## src/rtl/stream_downsize.sv

```systemverilog
// Wide-to-narrow stream converter: splits each wide beat into its kept lanes,
// emitted lowest lane first, with packet-end marked on the last kept lane.
module stream_downsize #(
    parameter int T_DATA_WIDTH = 4,
    parameter int T_DATA_RATIO = 2
) (
    input  logic                    clk,
    input  logic                    rst_n,
    input  logic [T_DATA_WIDTH-1:0] s_data_i [T_DATA_RATIO],
    input  logic [T_DATA_RATIO-1:0] s_keep_i,
    input  logic                    s_last_i,
    input  logic                    s_valid_i,
    output logic                    s_ready_o,
    output logic [T_DATA_WIDTH-1:0] m_data_o,
    output logic                    m_last_o,
    output logic                    m_valid_o,
    input  logic                    m_ready_i
);

    localparam int IDX_W = $clog2(T_DATA_RATIO);

    typedef enum logic {
        IDLE,
        SEND
    } state_t;

    state_t                  state_q, state_d;
    logic [T_DATA_WIDTH-1:0] data_q [T_DATA_RATIO];
    logic [T_DATA_WIDTH-1:0] data_d [T_DATA_RATIO];
    logic [T_DATA_RATIO-1:0] rem_q, rem_d;
    logic                    last_q, last_d;
    logic [T_DATA_RATIO-1:0] low_mask;
    logic [IDX_W-1:0]        k;
    logic                    one_left;
    logic                    in_xfer;
    logic                    out_xfer;
    logic                    load;

    // Descending scan so the lowest remaining lane wins.
    always_comb begin
        k        = '0;
        low_mask = '0;
        for (int i = T_DATA_RATIO - 1; i >= 0; i--) begin
            if (rem_q[i]) begin
                k           = IDX_W'(i);
                low_mask    = '0;
                low_mask[i] = 1'b1;
            end
        end
    end

    assign one_left  = ($countones(rem_q) == 1);
    assign m_valid_o = (state_q == SEND);
    assign m_data_o  = m_valid_o ? data_q[k] : '0;
    assign m_last_o  = m_valid_o && one_left && last_q;
    assign s_ready_o = (state_q == IDLE) || (one_left && m_ready_i);

    assign in_xfer  = s_valid_i && s_ready_o;
    assign out_xfer = m_valid_o && m_ready_i;
    assign load     = in_xfer && (|s_keep_i);

    // A load overrides the final-lane retire so back-to-back beats stream without a bubble.
    always_comb begin
        state_d = state_q;
        data_d  = data_q;
        rem_d   = rem_q;
        last_d  = last_q;
        if (out_xfer) begin
            rem_d = rem_q & ~low_mask;
            if (one_left) begin
                state_d = IDLE;
            end
        end
        if (load) begin
            data_d  = s_data_i;
            rem_d   = s_keep_i;
            last_d  = s_last_i;
            state_d = SEND;
        end
    end

    always_ff @(posedge clk) begin
        if (!rst_n) begin
            state_q <= IDLE;
            rem_q   <= '0;
            last_q  <= 1'b0;
            for (int i = 0; i < T_DATA_RATIO; i++) begin
                data_q[i] <= '0;
            end
        end else begin
            state_q <= state_d;
            rem_q   <= rem_d;
            last_q  <= last_d;
            data_q  <= data_d;
        end
    end

endmodule

```

## config.mk

```make
export PLATFORM = ihp-sg13g2
export DESIGN_NAME = stream_downsize
export DESIGN_NICKNAME = d
export VERILOG_FILES = /design/src/rtl/stream_downsize.sv
export SDC_FILE = /design/constraint.sdc
export NUM_CORES = 1
export LEC_CHECK = 0
export BUFFER_PORTS_ARGS = -buffer_cell sg13g2_buf_4
export CAP_MARGIN = 20
export CORE_AREA = 24 24 87 90
export DETAILED_ROUTE_END_ITERATION = 12
export DIE_AREA = 0 0 111 114
export PLACE_DENSITY = 0.59
export SYNTH_ARGS = -nofsm -noshare
export SYNTH_HDL_FRONTEND = slang
export SYNTH_SLANG_ARGS = --single-unit
```

## constraint.sdc

```tcl
create_clock -name clk -period 2.08 [get_ports clk]
set_input_delay 0.416 -clock clk [delete_from_list [all_inputs] [get_ports clk]]
set_output_delay 0.416 -clock clk [all_outputs]
set_load 0.1 [all_outputs]
```

==> Yosys cells after proc, flatten, opt, wreduce, memory -nomap -nowiden <==
Cells that the tools add are included.
{ "classes": {"magnitude_cmp": 1, "addsub": 1, "mux": 13, "bitwise": 4, "reduce_logical": 11, "n_eq_ne": 1} }
{ "op_table": {"columns": ["cell", "n"], "rows": [
  ["2-to-1 mux 4 bit", 4],
  ["2-to-1 mux 2 bit", 4],
  ["logical AND 1 bit", 6],
  ["2-to-1 mux 1 bit", 5],
  ["nonzero test 2 bit", 2],
  ["adder 1 x 1 -> 2 bit", 1],
  ["bitwise AND 2 bit", 1],
  ["equality test 2 x 1 -> 1 bit, second input constant", 1],
  ["greater-or-equal comparator 2 bit, second input constant", 1],
  ["inverter 1 -> 2 bit", 1],
  ["inverter 2 bit", 1],
  ["AND reduction 2 bit", 1],
  ["OR reduction 2 bit", 1],
  ["logical OR 1 bit", 1],
  ["inverter 1 bit", 1]
]} }
{ "totals": {"regBits": 12, "word_cells": 36, "out_inout_bits": 7} }

==> Longest topological paths before layout <==
Gate-level depths: netlist of run 1.
{ "depth": {"depth_word": 8, "ltp_mapped": 5, "mapped_depth_nobuf": 4} }

==> Worst setup path before layout of run 1 <==
No wires, ideal clock.
{ "synth_timing": {"path_kind": "register to output", "startpoint": "register state_q, in the netlist m_valid_o", "endpoint": "output port s_ready_o", "arrival_time_ps": 1037, "path_buffers": 0, "path_stages_with_launch": 4, "slack_ps": 627, "cell_sequence": "dfrbpq_1 > inv_1 > a21oi_2 > inv_1"} }
{ "synth_between": {"elab_chain_len": 2} }
{ "synth_rtl": {"columns": ["element", "line", "rtl"], "rows": [
  ["start: declaration", "27", "state_t state_q, state_d;"],
  ["start signal: assignment", "91", "state_q <= state_d;"],
  ["inverter 1 bit", "56", "assign s_ready_o = (state_q == IDLE) || (one_left && m_ready_i);"],
  ["logical OR 1 bit", "56", null],
  ["end: declaration", "13", "output logic s_ready_o,"]
]} }
No other way between the ends.

==> Final worst setup path of run 1 <==
{ "layout_timing": {"startpoint": "register rem_q[0]", "endpoint": "output port m_data_o[0]"} }
{ "layout_between": {"elab_chain_len": 6} }
{ "layout_rtl": {"columns": ["element", "line", "rtl"], "rows": [
  ["start: declaration", "30", "logic [T_DATA_RATIO-1:0] rem_q, rem_d;"],
  ["start signal: assignment", "92", "rem_q <= rem_d;"],
  ["2-to-1 mux 1 bit", "44", "if (rem_q[i]) begin"],
  ["inverter 1 -> 2 bit (implied by the code)", "54", "assign m_data_o = m_valid_o ? data_q[k] : '0;"],
  ["2-to-1 mux 4 bit (implied by the code) (3 in a row)", "54", null],
  ["2-to-1 mux 4 bit", "54", null],
  ["end: declaration", "14", "output logic [T_DATA_WIDTH-1:0] m_data_o,"]
]} }
No other way between the ends. The select of a mux whose other input is x is not followed.

==> metrics.md, run 1 <==
| Metric | Value |
|---|---|
| Status | finished, final reports clean |
| Worst-case vdd ir drop | 1426 uV |
| Total number of yosys warnings | 1 |
| Setup violations, final | 0 |
| Post-DP HPWL | 2013 um |
| DRT iter0 DRCs | 40 |
| Yosys top cell area share | 45.63% |
| Worst-Skew Late Latency | 170 ps |
| Data required, critical path | 1660 ps |
| CTS tree | done |
| IO Count | 22 |
| Total global routing track utilization | 2.827% |
| Synth cell types | 19 |
| Fill cells | 240 |
| CTS H-Tree Depth | 1 |
| Hold Path Class | reg2reg |
| Ant diodes | 0 |
| Aggregate routed wire length | 2407 um |
| Reg-to-reg critical path startpoint | rem_q[0]$_SDFFE_PN0P_ |
| Worst setup endpoint | m_data_o[0] |
| Proportion of layout cells with a drive suffix above 1 | 24.77% |
| Initial Util | 33.87% |
| Startpoint types | flop |
| Clock-pin transition on the worst setup and hold timing paths | 70 ps |
| Vias in the first global route | 587 |
| Initial antenna violation count | 0 |
| CTS root buffer | buf_2 |
| Cells after Synth | 73 |
| Final core occ | 44.47% |
| Num rows | 16 |
| Post-synthesis register bit count | 12 |
| CP Class | reg2out |
| Die Ht | 114 um |
| Setup TNS | 0 ps |
| R2r endpoint | data_q[0]$_SDFFE_PN0P_ |
| Most common cell after layout, fill and taps aside | and2_1 |
| R2r worst-path depth | 5 |
| Tmin final | 1411 ps |
| Chip width | 111 um |
| Hold_buf cts | 0 |
| Pin slew with the least headroom to its limit | 173.2 ps |
| TritonCTS buffer count | 3 |
| Max cap viols | 0 |
| Synth area leader | dfrbpq_1 |
| Max Transition Viols Final | 0 |
| Clock sink count | 12 |
| First-pass GRT wire length | 3823 um |
| Final Hold Fails | 0 |
| Period utilization | 67.83% |
| PwrDens | 300.9 mW/mm2 |
| DRC Markers | 0 |
| Post-CTS setup buffer count | 0 |
| RSZ-0062 raised after global routing | no |
| Routed vias | 539 |
| CTS max path bufs | 2 |
| CP Max Fanout | 5 |
| Nets | 126 |
| Die area | 0.01265 mm2 |
| Fmax | 708.8 MHz |
| CP endpoint kind | primary output |
| Vias per cell | 4.945 |
| Largest net degree at the start of global routing | 9 |
| Hold path startpoint | rem_q[1]$_SDFFE_PN0P_ |
| Leakage | 139.7 nW |
| Routed Antenna Nets | 0 |
| Slew Limit Headroom | 93.09% |
| Layout Skew | 3.307 ps |
| Area grow syn2layout | 31.27% |
| Avg WL per Cell | 22.08 um |
| Crit path from | rem_q[0]$_SDFFE_PN0P_ |
| IO Port Bufs | 21 |
| N_taps | 0 |
| Worst path arrival time | 990 ps |
| Cell Area, Synth | 0.001288 mm2 |
| Pins over their fanout limit | 0 |
| TritonRoute pass-1 iters | 4 |
| Post_cts resized | 0 |
| Grt ovf | 0 |
| Reg2Reg Setup Slack | 860 ps |
| Post-Syn Area per Cell | 17.65 um2 |
| Placeable Area | 0.003803 mm2 |
| Main area contributors after synthesis | dfrbpq_1, mux2_1, and2_1 |
| Sequential area share after synthesis | 45.63% |
| GPL Wtd Cong | 0.4718 |
| Commonest non-fill, non-tap cells in the layout | and2_1, buf_4, mux2_1 |
-- cell type report --
cell class	instances	area (um2)	share of cell area (%)
Tie cell	12	87.09	5.150
Timing Repair Buffer	25	333.9	19.74
Inverter	4	21.77	1.288
Multi-Input combinational cell	53	633.2	37.45
Sequential cell	12	587.9	34.76
Clock buffer	3	27.22	1.609
-- cell usage after synthesis --
cell       n
nand3b_1   1
mux2_1    13
and3_1     1
nand3_1    1
dfrbpq_1  12
nand2b_2   1
a21oi_1    2
buf_1      2
nand4_1    3
inv_1      4
a21oi_2    1
nand2_1    1
buf_8      1
a221oi_1   1
and2_1    23
xor2_1     1
tiehi      1
nor2_2     1
o21ai_1    3
-- critical path: stages (launching register included) --
cell,delay [ps]
dfrbpq_1,230
nand2b_2,180
mux2_1,160
and2_1,90
buf_4,160
-- where the power goes --
group	total [mW]	switching, mW	internal (mW)
logic	0.0972	0.0502	0.0470
clock network	0.0763	0.0472	0.0290
registers	0.335	0.00625	0.329
total	0.509	0.104	0.405
-- per-layer routing --
metal / wire length [um] / up-vias / global-route usage [%]
Metal5: 0 / - / 0
Metal4: 13 / 0 / 0
Metal3: 921 / 8 / 3.779
Metal2: 1472 / 216 / 8.137
Metal1: - / 315 / -
-- registers in the layout, summed over array words and instances (netlist names) --
register / cells
rem_q: 2
data_q: 8
last_q: 1
m_valid_o: 1
-- metrics by stage --
| step | hold WS [ps] | cell area [um2] | total power, mW | setup WS [ps] | instances |
|---|---|---|---|---|---|
| after floorplan | 299.1 | 1368 | 0.4089 | 627.2 | 84 |
| after global placement | 324.2 | 1664 | 0.4390 | 848.6 | 106 |
| after detailed placement | 324.1 | 1664 | 0.4399 | 830.5 | 106 |
| after CTS | 346.6 | 1691 | 0.5119 | 652.2 | 109 |
| after global routing | 383.3 | 1691 | 0.5285 | 575.1 | 109 |
| final | 340.6 | 1691 | 0.5089 | 669.2 | 109 |
-- cells by family (layout without fill, tap and decap cells) --
kind of cell | count (synthesis) | in the layout | synth area share, %
AO/OA/AOI/OAI | 7 | 7 | 5.775
buffers and inverters | 7 | 32 | 4.648
flip-flops | 12 | 12 | 45.63
XOR/XNOR | 1 | 1 | 1.127
AND/OR/NAND/NOR | 32 | 32 | 23.94
multiplexers | 13 | 13 | 18.31
other | 1 | 12 | 0.5634
-- worst min path at each step --
| stage | endpoint | cells after the start |
|---|---|---|
| final | rem_q[1]$_SDFFE_PN0P_ | 2 |
| after global routing | rem_q[1]$_SDFFE_PN0P_ | 2 |
| after CTS | rem_q[1]$_SDFFE_PN0P_ | 2 |
| after detailed placement | rem_q[1]$_SDFFE_PN0P_ | 2 |
| after global placement | rem_q[1]$_SDFFE_PN0P_ | 2 |
| after floorplan | rem_q[1]$_SDFFE_PN0P_ | 2 |
Power figures use the tool's default switching activity.
==> inputs of run 2 (changes only) <==
- clock period: 2.08 -> 1.5 ns (I/O delays scaled with it)
==> run 2 against run 1 <==
  * Clock power is 39% higher
  * Clock-buffer cell count is the same
  * Final area is the same
  * Critical path depth did not move
  * Worst setup slack lost 470 ps
  * Global-route usage unchanged
  * Sequential share of layout area unchanged
  * Worst hold slack worse by 46 ps
  * First-iteration DRC count fell by 13%
  * Via count is 0.74% higher
  * Largest cell class unchanged
  * Largest power group unchanged
==> metrics.md, run 2 (synthesis gave the netlist of run 1 again) <==
| Metric | Value |
|---|---|
| Status | finished, final reports clean |
| WP buf/inv | 1 (unchanged) |
| Vias per cell | 4.982 (+0.74%) |
| Final Hold Fails | 0 (unchanged) |
| Vias in the first global route | 595 (+1.4%) |
| Max cap viols | 0 (unchanged) |
| Startpoint types | flop |
| Routed vias | 543 (+0.74%) |
| Pre-CTS setup slack | 338.2 ps (-492.3 ps) |
| Worst-path cell chain | nand2b_2, mux2_1, and2_1, buf_4 |
| Area grow syn2layout | 31.27% (unchanged) |
| Period utilization | 86.72% |
| CP delay by family, top | simple AND/OR/NAND/NOR gates |
| Proportion of layout cells with a drive suffix above 1 | 24.77% (unchanged) |
| Top Registers | data_q (8), rem_q (2) |
| Metal3 wire length | 905 um (-1.7%) |
| Setup WS post-layout | 199.2 ps (-470.0 ps) |
| RSZ-0062 raised after global routing | no |
| Leakage | 140.9 nW (+0.85%) |
| CP Max Fanout | 5 (unchanged) |
| Initial antenna violation count | 0 (unchanged) |
| CTS max path bufs | 2 (unchanged) |
| Total global routing track utilization | 2.827% (unchanged) |
| CP endpoint kind | primary output |
| Aggregate routed wire length | 2390 um (-0.71%) |
| Routed Antenna Nets | 0 (unchanged) |
| Slowest cell on crit path | dfrbpq_1 |
| Post-DP HPWL | 1982 um (-1.5%) |
| Num rows | 16 (unchanged) |
| IO Port Bufs | 21 (unchanged) |
| CTS tree | done |
| Die Ht | 114 um (unchanged) |
| DRC Markers | 0 (unchanged) |
| Layout Skew | 8.118 ps (+4.811 ps) |
| Delay of the slowest critical-path stage | 240 ps (about the same) |
| Post-CTS setup buffer count | 0 (unchanged) |
| Final core occ | 44.47% (unchanged) |
| CTS H-Tree Depth | 1 (unchanged) |
| Worst path arrival time | 1000 ps (about the same) |
| Max Transition Viols Final | 0 (unchanged) |
| Clock-pin transition on the worst setup and hold timing paths | 80 ps (about the same) |
| GPL Wtd Cong | 0.4705 (-0.28%) |
| First-pass GRT wire length | 3837 um (+0.37%) |
| Largest Register | data_q |
| Clock sink count | 12 (unchanged) |
| Top Metal Used | Metal4 |
| CTS root buffer | buf_2 |
| Chip width | 111 um (unchanged) |
| Largest net degree at the start of global routing | 9 (unchanged) |
| Pins over their fanout limit | 0 (unchanged) |
| Placeable Area | 0.003803 mm2 (unchanged) |
| Worst-Skew Late Latency | 170 ps (about the same) |
| Nets | 126 (unchanged) |
| DRT iter0 DRCs | 35 (-13%) |
| Worst-case vdd ir drop | 6822 uV (+380%) |
| Setup violations, final | 0 (unchanged) |
| Metal4 WL | 15 um (+15%) |
| Grt ovf | 0 (unchanged) |
| Commonest non-fill, non-tap cells in the layout | and2_1, buf_4, mux2_1 |
| Hold Path Class | in2reg |
| Fill cells | 238 (-0.83%) |
| Most common cell after layout, fill and taps aside | and2_1 |
| Post_cts resized | 0 (unchanged) |
| Slew Limit Headroom | 91.96% (-1.1 points) |
| WL Metal2 | 1468 um (-0.27%) |
| Ant diodes | 0 (unchanged) |
| Setup TNS | 0 ps (unchanged) |
| Hold_buf cts | 0 (unchanged) |
| Fmax | 768.7 MHz |
| Avg WL per Cell | 21.93 um (-0.71%) |
| Tmin final | 1301 ps |
| IO Count | 22 (unchanged) |
| PwrDens | 416.8 mW/mm2 (+38%) |
| CP Class | reg2out |
| Max reg flops | 8 (unchanged) |
| TritonRoute pass-1 iters | 3 (-1) |
| Initial Util | 33.87% (unchanged) |
| Data required, critical path | 1200 ps (-460 ps) |
| Pin slew with the least headroom to its limit | 201.7 ps (+28.45 ps) |
| TritonCTS buffer count | 3 (unchanged) |
| Die area | 0.01265 mm2 (unchanged) |
| N_taps | 0 (unchanged) |
-- run 2: cell counts in the layout (fill, tap and decap cells not counted) --
No cell type changed its count.
-- run 2: per-layer routing --
metal	track usage [%]	up-vias
Metal1	-	314
Metal2	8.099	225
Metal3	3.808	4
Metal4	0	0
Metal5	0	-
-- run 2: path summary, 6_finish.rpt --
check / from / end / slack (ps) / depth (start not counted)
min: rst_n / m_valid_o$_SDFFE_PN0P_ / 290 / 3
max reg2reg: rem_q[0]$_SDFFE_PN0P_ / data_q[5]$_SDFFE_PN0P_ / 320 / 5
max: rem_q[0]$_SDFFE_PN0P_ / m_data_o[0] / 200 / 4
min reg2reg: rem_q[1]$_SDFFE_PN0P_ / rem_q[1]$_SDFFE_PN0P_ / 350 / 2
-- run 2: final cells by class --
type	count	area, um2	area share, %
tie cells	12	87.09	5.150
clock buffers	3	27.22	1.609
repair buffers	25	333.9	19.74
flip-flops and latches	12	587.9	34.76
inverters	4	21.77	1.288
multi-input cells	53	633.2	37.45
-- run 2: power breakdown --
| part | internal [mW] | switching (mW) | total [mW] |
|---|---|---|---|
| combinational | 0.0653 | 0.0688 | 0.134 |
| sequential | 0.456 | 0.00868 | 0.465 |
| clock | 0.0402 | 0.0654 | 0.106 |
| total | 0.562 | 0.143 | 0.705 |
-- run 2: metrics by stage --
stage               cell area (um2)  total power, mW  std cells  hold WS [ps]
CTS                            1691           0.7082        109         300.1
detailed placement             1664           0.6091        106         328.0
floorplan                      1368           0.5670         84         299.1
global route                   1691           0.7311        109         297.7
global placement               1664           0.6082        106         320.6
finish                         1691           0.7048        109         294.1
-- run 2: worst reg2reg max path: stages (launching register included) --
cell and delay [ps]:
dfrbpq_1 250, xor2_1 180, a21oi_2 110, nor2_2 190
buf_1 160, mux2_1 170
==> inputs of run 3 (changes only) <==
- ABC_AREA: unset -> 1
- MAX_ROUTING_LAYER: unset -> Metal4
- PLACE_DENSITY: 0.59 -> unset
==> run 3 against run 2 <==
  * Combinational power grew 4%
  * Area after synthesis shrank 9.3%
  * Core utilization shrank 2.0 points
  * Synthesized cell count grew 12%
  * Power grew 0.50%
  * First-iteration DRC count grew 23%
  * Sequential power is essentially flat
  * Worst hold slack lost 7.4 ps
  * Clock power is essentially flat
  * Wire length grew 3.4%
  * Critical endpoint is now m_data_o[1]
  * Largest power group unchanged
  * Highest routed layer unchanged
==> metrics.md, run 3 <==
| Metric | Value |
|---|---|
| Period utilization | 91.38% (+4.7 points) |
| Largest net degree at the start of global routing | 9 (unchanged) |
| Pre-CTS setup slack | 318.1 ps (-20.16 ps) |
| Die Ht | 114 um (unchanged) |
| Reg-to-reg critical path startpoint | rem_q[0]$_SDFFE_PN0P_ |
| Synth cell types | 16 (-3) |
| Fmax | 729.6 MHz (-5.1%) |
| IO Count | 22 (unchanged) |
| Worst-Skew Late Latency | 170 ps (about the same) |
| Placeable Area | 0.003803 mm2 (unchanged) |
| N_taps | 0 (unchanged) |
| Data required, critical path | 1200 ps (about the same) |
| Fill cells | 232 (-2.5%) |
| Post-CTS setup buffer count | 0 (unchanged) |
| Total global routing track utilization | 3.906% (+1.1 points) |
| Total number of yosys warnings | 1 (unchanged) |
| Routed vias | 608 (+12%) |
| Top Registers | data_q (8), rem_q (2) |
| Worst-path cell chain | inv_1, nor2_1, o21ai_1, a21oi_2, buf_4 |
| Vias per cell | 5.067 (+1.7%) |
| Nets | 137 (+8.7%) |
| Commonest non-fill, non-tap cells in the layout | nand2_1, buf_4, dfrbpq_1, tiehi, a21oi_1 |
| Most common cell after layout, fill and taps aside | nand2_1 |
| TritonCTS buffer count | 3 (unchanged) |
| Post-synth top flop | dfrbpq_1 |
| Reg2Reg Setup Slack | 340 ps (+20 ps) |
| Final Hold Fails | 0 (unchanged) |
| Avg WL per Cell | 20.60 um (-6.1%) |
| Status | finished, final reports clean |
| RSZ-0062 raised after global routing | no |
| Worst setup endpoint | m_data_o[1] |
| Delay of the slowest critical-path stage | 250 ps (about the same) |
| Startpoint types | flop |
| Cell Area, Synth | 0.001168 mm2 (-9.3%) |
| Pin slew with the least headroom to its limit | 305.9 ps (+104.3 ps) |
| Die area | 0.01265 mm2 (unchanged) |
| Initial Util | 30.73% (-3.1 points) |
| Grt ovf | 0 (unchanged) |
| CP Max Fanout | 7 (+2) |
| CP Class | reg2out |
| Cell with the most instances after synthesis | nand2_1 |
| Sequential area share after synthesis | 50.31% (+4.7 points) |
| Main area contributors after synthesis | dfrbpq_1, nand2_1, a21oi_1 |
| GPL Wtd Cong | 0.6435 (+37%) |
| DRC Markers | 0 (unchanged) |
| CP Depth | 5 (+1) |
| Post-Syn Area per Cell | 14.25 um2 (-19%) |
| R2r endpoint | data_q[6]$_SDFFE_PN0P_ |
| Setup violations, final | 0 (unchanged) |
| Setup WS post-layout | 129.3 ps (-69.85 ps) |
| Yosys top cell area share | 50.31% (+4.7 points) |
| Vias in the first global route | 615 (+3.4%) |
| Tmin final | 1371 ps (+69.85 ps) |
| Area grow syn2layout | 38.35% |
| Max cap viols | 0 (unchanged) |
| CTS tree | done |
| Crit path from | rem_q[1]$_SDFFE_PN0P_ |
| Routed Antenna Nets | 0 (unchanged) |
| Clock-pin transition on the worst setup and hold timing paths | 60 ps (-20 ps) |
| Ant diodes | 0 (unchanged) |
| Layout Skew | 3.844 ps (-4.274 ps) |
| IO Port Bufs | 21 (unchanged) |
| Post-Place Cells | 117 (+10%) |
| CTS root buffer | buf_2 |
| Cells after Synth | 82 (+12%) |
| PwrDens | 438.1 mW/mm2 (+5.1%) |
| WP buf/inv | 2 (+1) |
| Setup TNS | 0 ps (unchanged) |
| Chip width | 111 um (unchanged) |
| Post_cts resized | 0 (unchanged) |
| Num rows | 16 (unchanged) |
| Initial antenna violation count | 0 (unchanged) |
| Worst path arrival time | 1070 ps (+70 ps) |
| Clock sink count | 12 (unchanged) |
| Hold_buf cts | 0 (unchanged) |
| Slew Limit Headroom | 87.80% (-4.2 points) |
| Largest Register | data_q |
| Worst-case vdd ir drop | 3459 uV (-49%) |
| R2r worst-path depth | 8 (+3) |
| Leakage | 146.0 nW (+3.6%) |
| DRT iter0 DRCs | 43 (+23%) |
| Synth cell count leaders | nand2_1, a21oi_1, dfrbpq_1, inv_1, o21ai_1 |
| Pins over their fanout limit | 0 (unchanged) |
| CTS max path bufs | 2 (unchanged) |
| Hold Path Class | in2reg |
| Proportion of layout cells with a drive suffix above 1 | 27.50% (+2.7 points) |
| Slowest cell on crit path | nor2_1 |
| CP delay by family, top | simple AND/OR/NAND/NOR gates |
| Synth area leader | dfrbpq_1 |
| Post-synthesis register bit count | 12 (unchanged) |
| First-pass GRT wire length | 3722 um (-3.0%) |
| CP endpoint kind | primary output |
| CTS H-Tree Depth | 1 (unchanged) |
| Aggregate routed wire length | 2472 um (+3.4%) |
| Post-route insts no fill | 120 (+10%) |
| TritonRoute pass-1 iters | 3 (unchanged) |
| Max reg flops | 8 (unchanged) |
| Post-DP HPWL | 2131 um (+7.5%) |
| Max Transition Viols Final | 0 (unchanged) |
run 3: area by class of cell:
cell class / instances / area [um2] / share of cell area (%)
inverters: 9 / 48.99 / 3.030
flip-flops and latches: 12 / 587.9 / 36.36
repair buffers: 26 / 341.1 / 21.10
multi-input cells: 58 / 524.4 / 32.44
tie cells: 12 / 87.09 / 5.387
clock buffers: 3 / 27.22 / 1.684
run 3: worst min path at each step:
stage	from	to	slack, ps	cells past startpoint
finish	rst_n	rem_q[1]$_SDFFE_PN0P_	290	3
detailed placement	data_q[3]$_SDFFE_PN0P_	data_q[3]$_SDFFE_PN0P_	300	2
global placement	data_q[1]$_SDFFE_PN0P_	data_q[1]$_SDFFE_PN0P_	290	2
CTS	rst_n	rem_q[1]$_SDFFE_PN0P_	280	3
global route	rst_n	rem_q[1]$_SDFFE_PN0P_	280	3
floorplan	last_q$_SDFFE_PN0P_	last_q$_SDFFE_PN0P_	270	2
run 3: where the power goes:
group          internal (mW)  switching, mW
Sequential             0.456         0.0101
Combinational         0.0493         0.0897
Clock                 0.0401         0.0627
run 3: logic make-up (layout without fill, tap and decap cells):
family	count (synthesis)	after routing	share of synthesized area (%)
AND/OR/NAND/NOR	35	35	23.76
XOR/XNOR	1	1	1.242
flip-flops	12	12	50.31
other	1	12	0.6211
AO/OA/AOI/OAI	22	22	18.01
buffers and inverters	11	38	6.056
run 3: worst reg2reg max path, stage delays in order, from the launching register on:
cell and delay, ps:
dfrbpq_1 230, xor2_1 170, nand2_2 90, nand2_2 60, nand2_2 60, a21oi_2 80, buf_1 180, nand2_1 90
a21oi_1 80
run 3: per-layer routing:
layer / GRT usage [%] / routed length [um]
Metal2: 6.903 / 1368
Metal3: 4.575 / 1098
Metal5: - / 0
Metal4: 0 / 5
run 3: per-stage QoR:
step                instance area, um2  total power [mW]  hold WS [ps]  util [%]
global route                      1617            0.7374         276.8     42.51
detailed placement                1589            0.6146         296.7     41.79
CTS                               1617            0.7163         280.2     42.51
finish                            1617            0.7083         286.7     42.51
global placement                  1589            0.6124         292.1     41.79
floorplan                         1270            0.5626         271.9         -
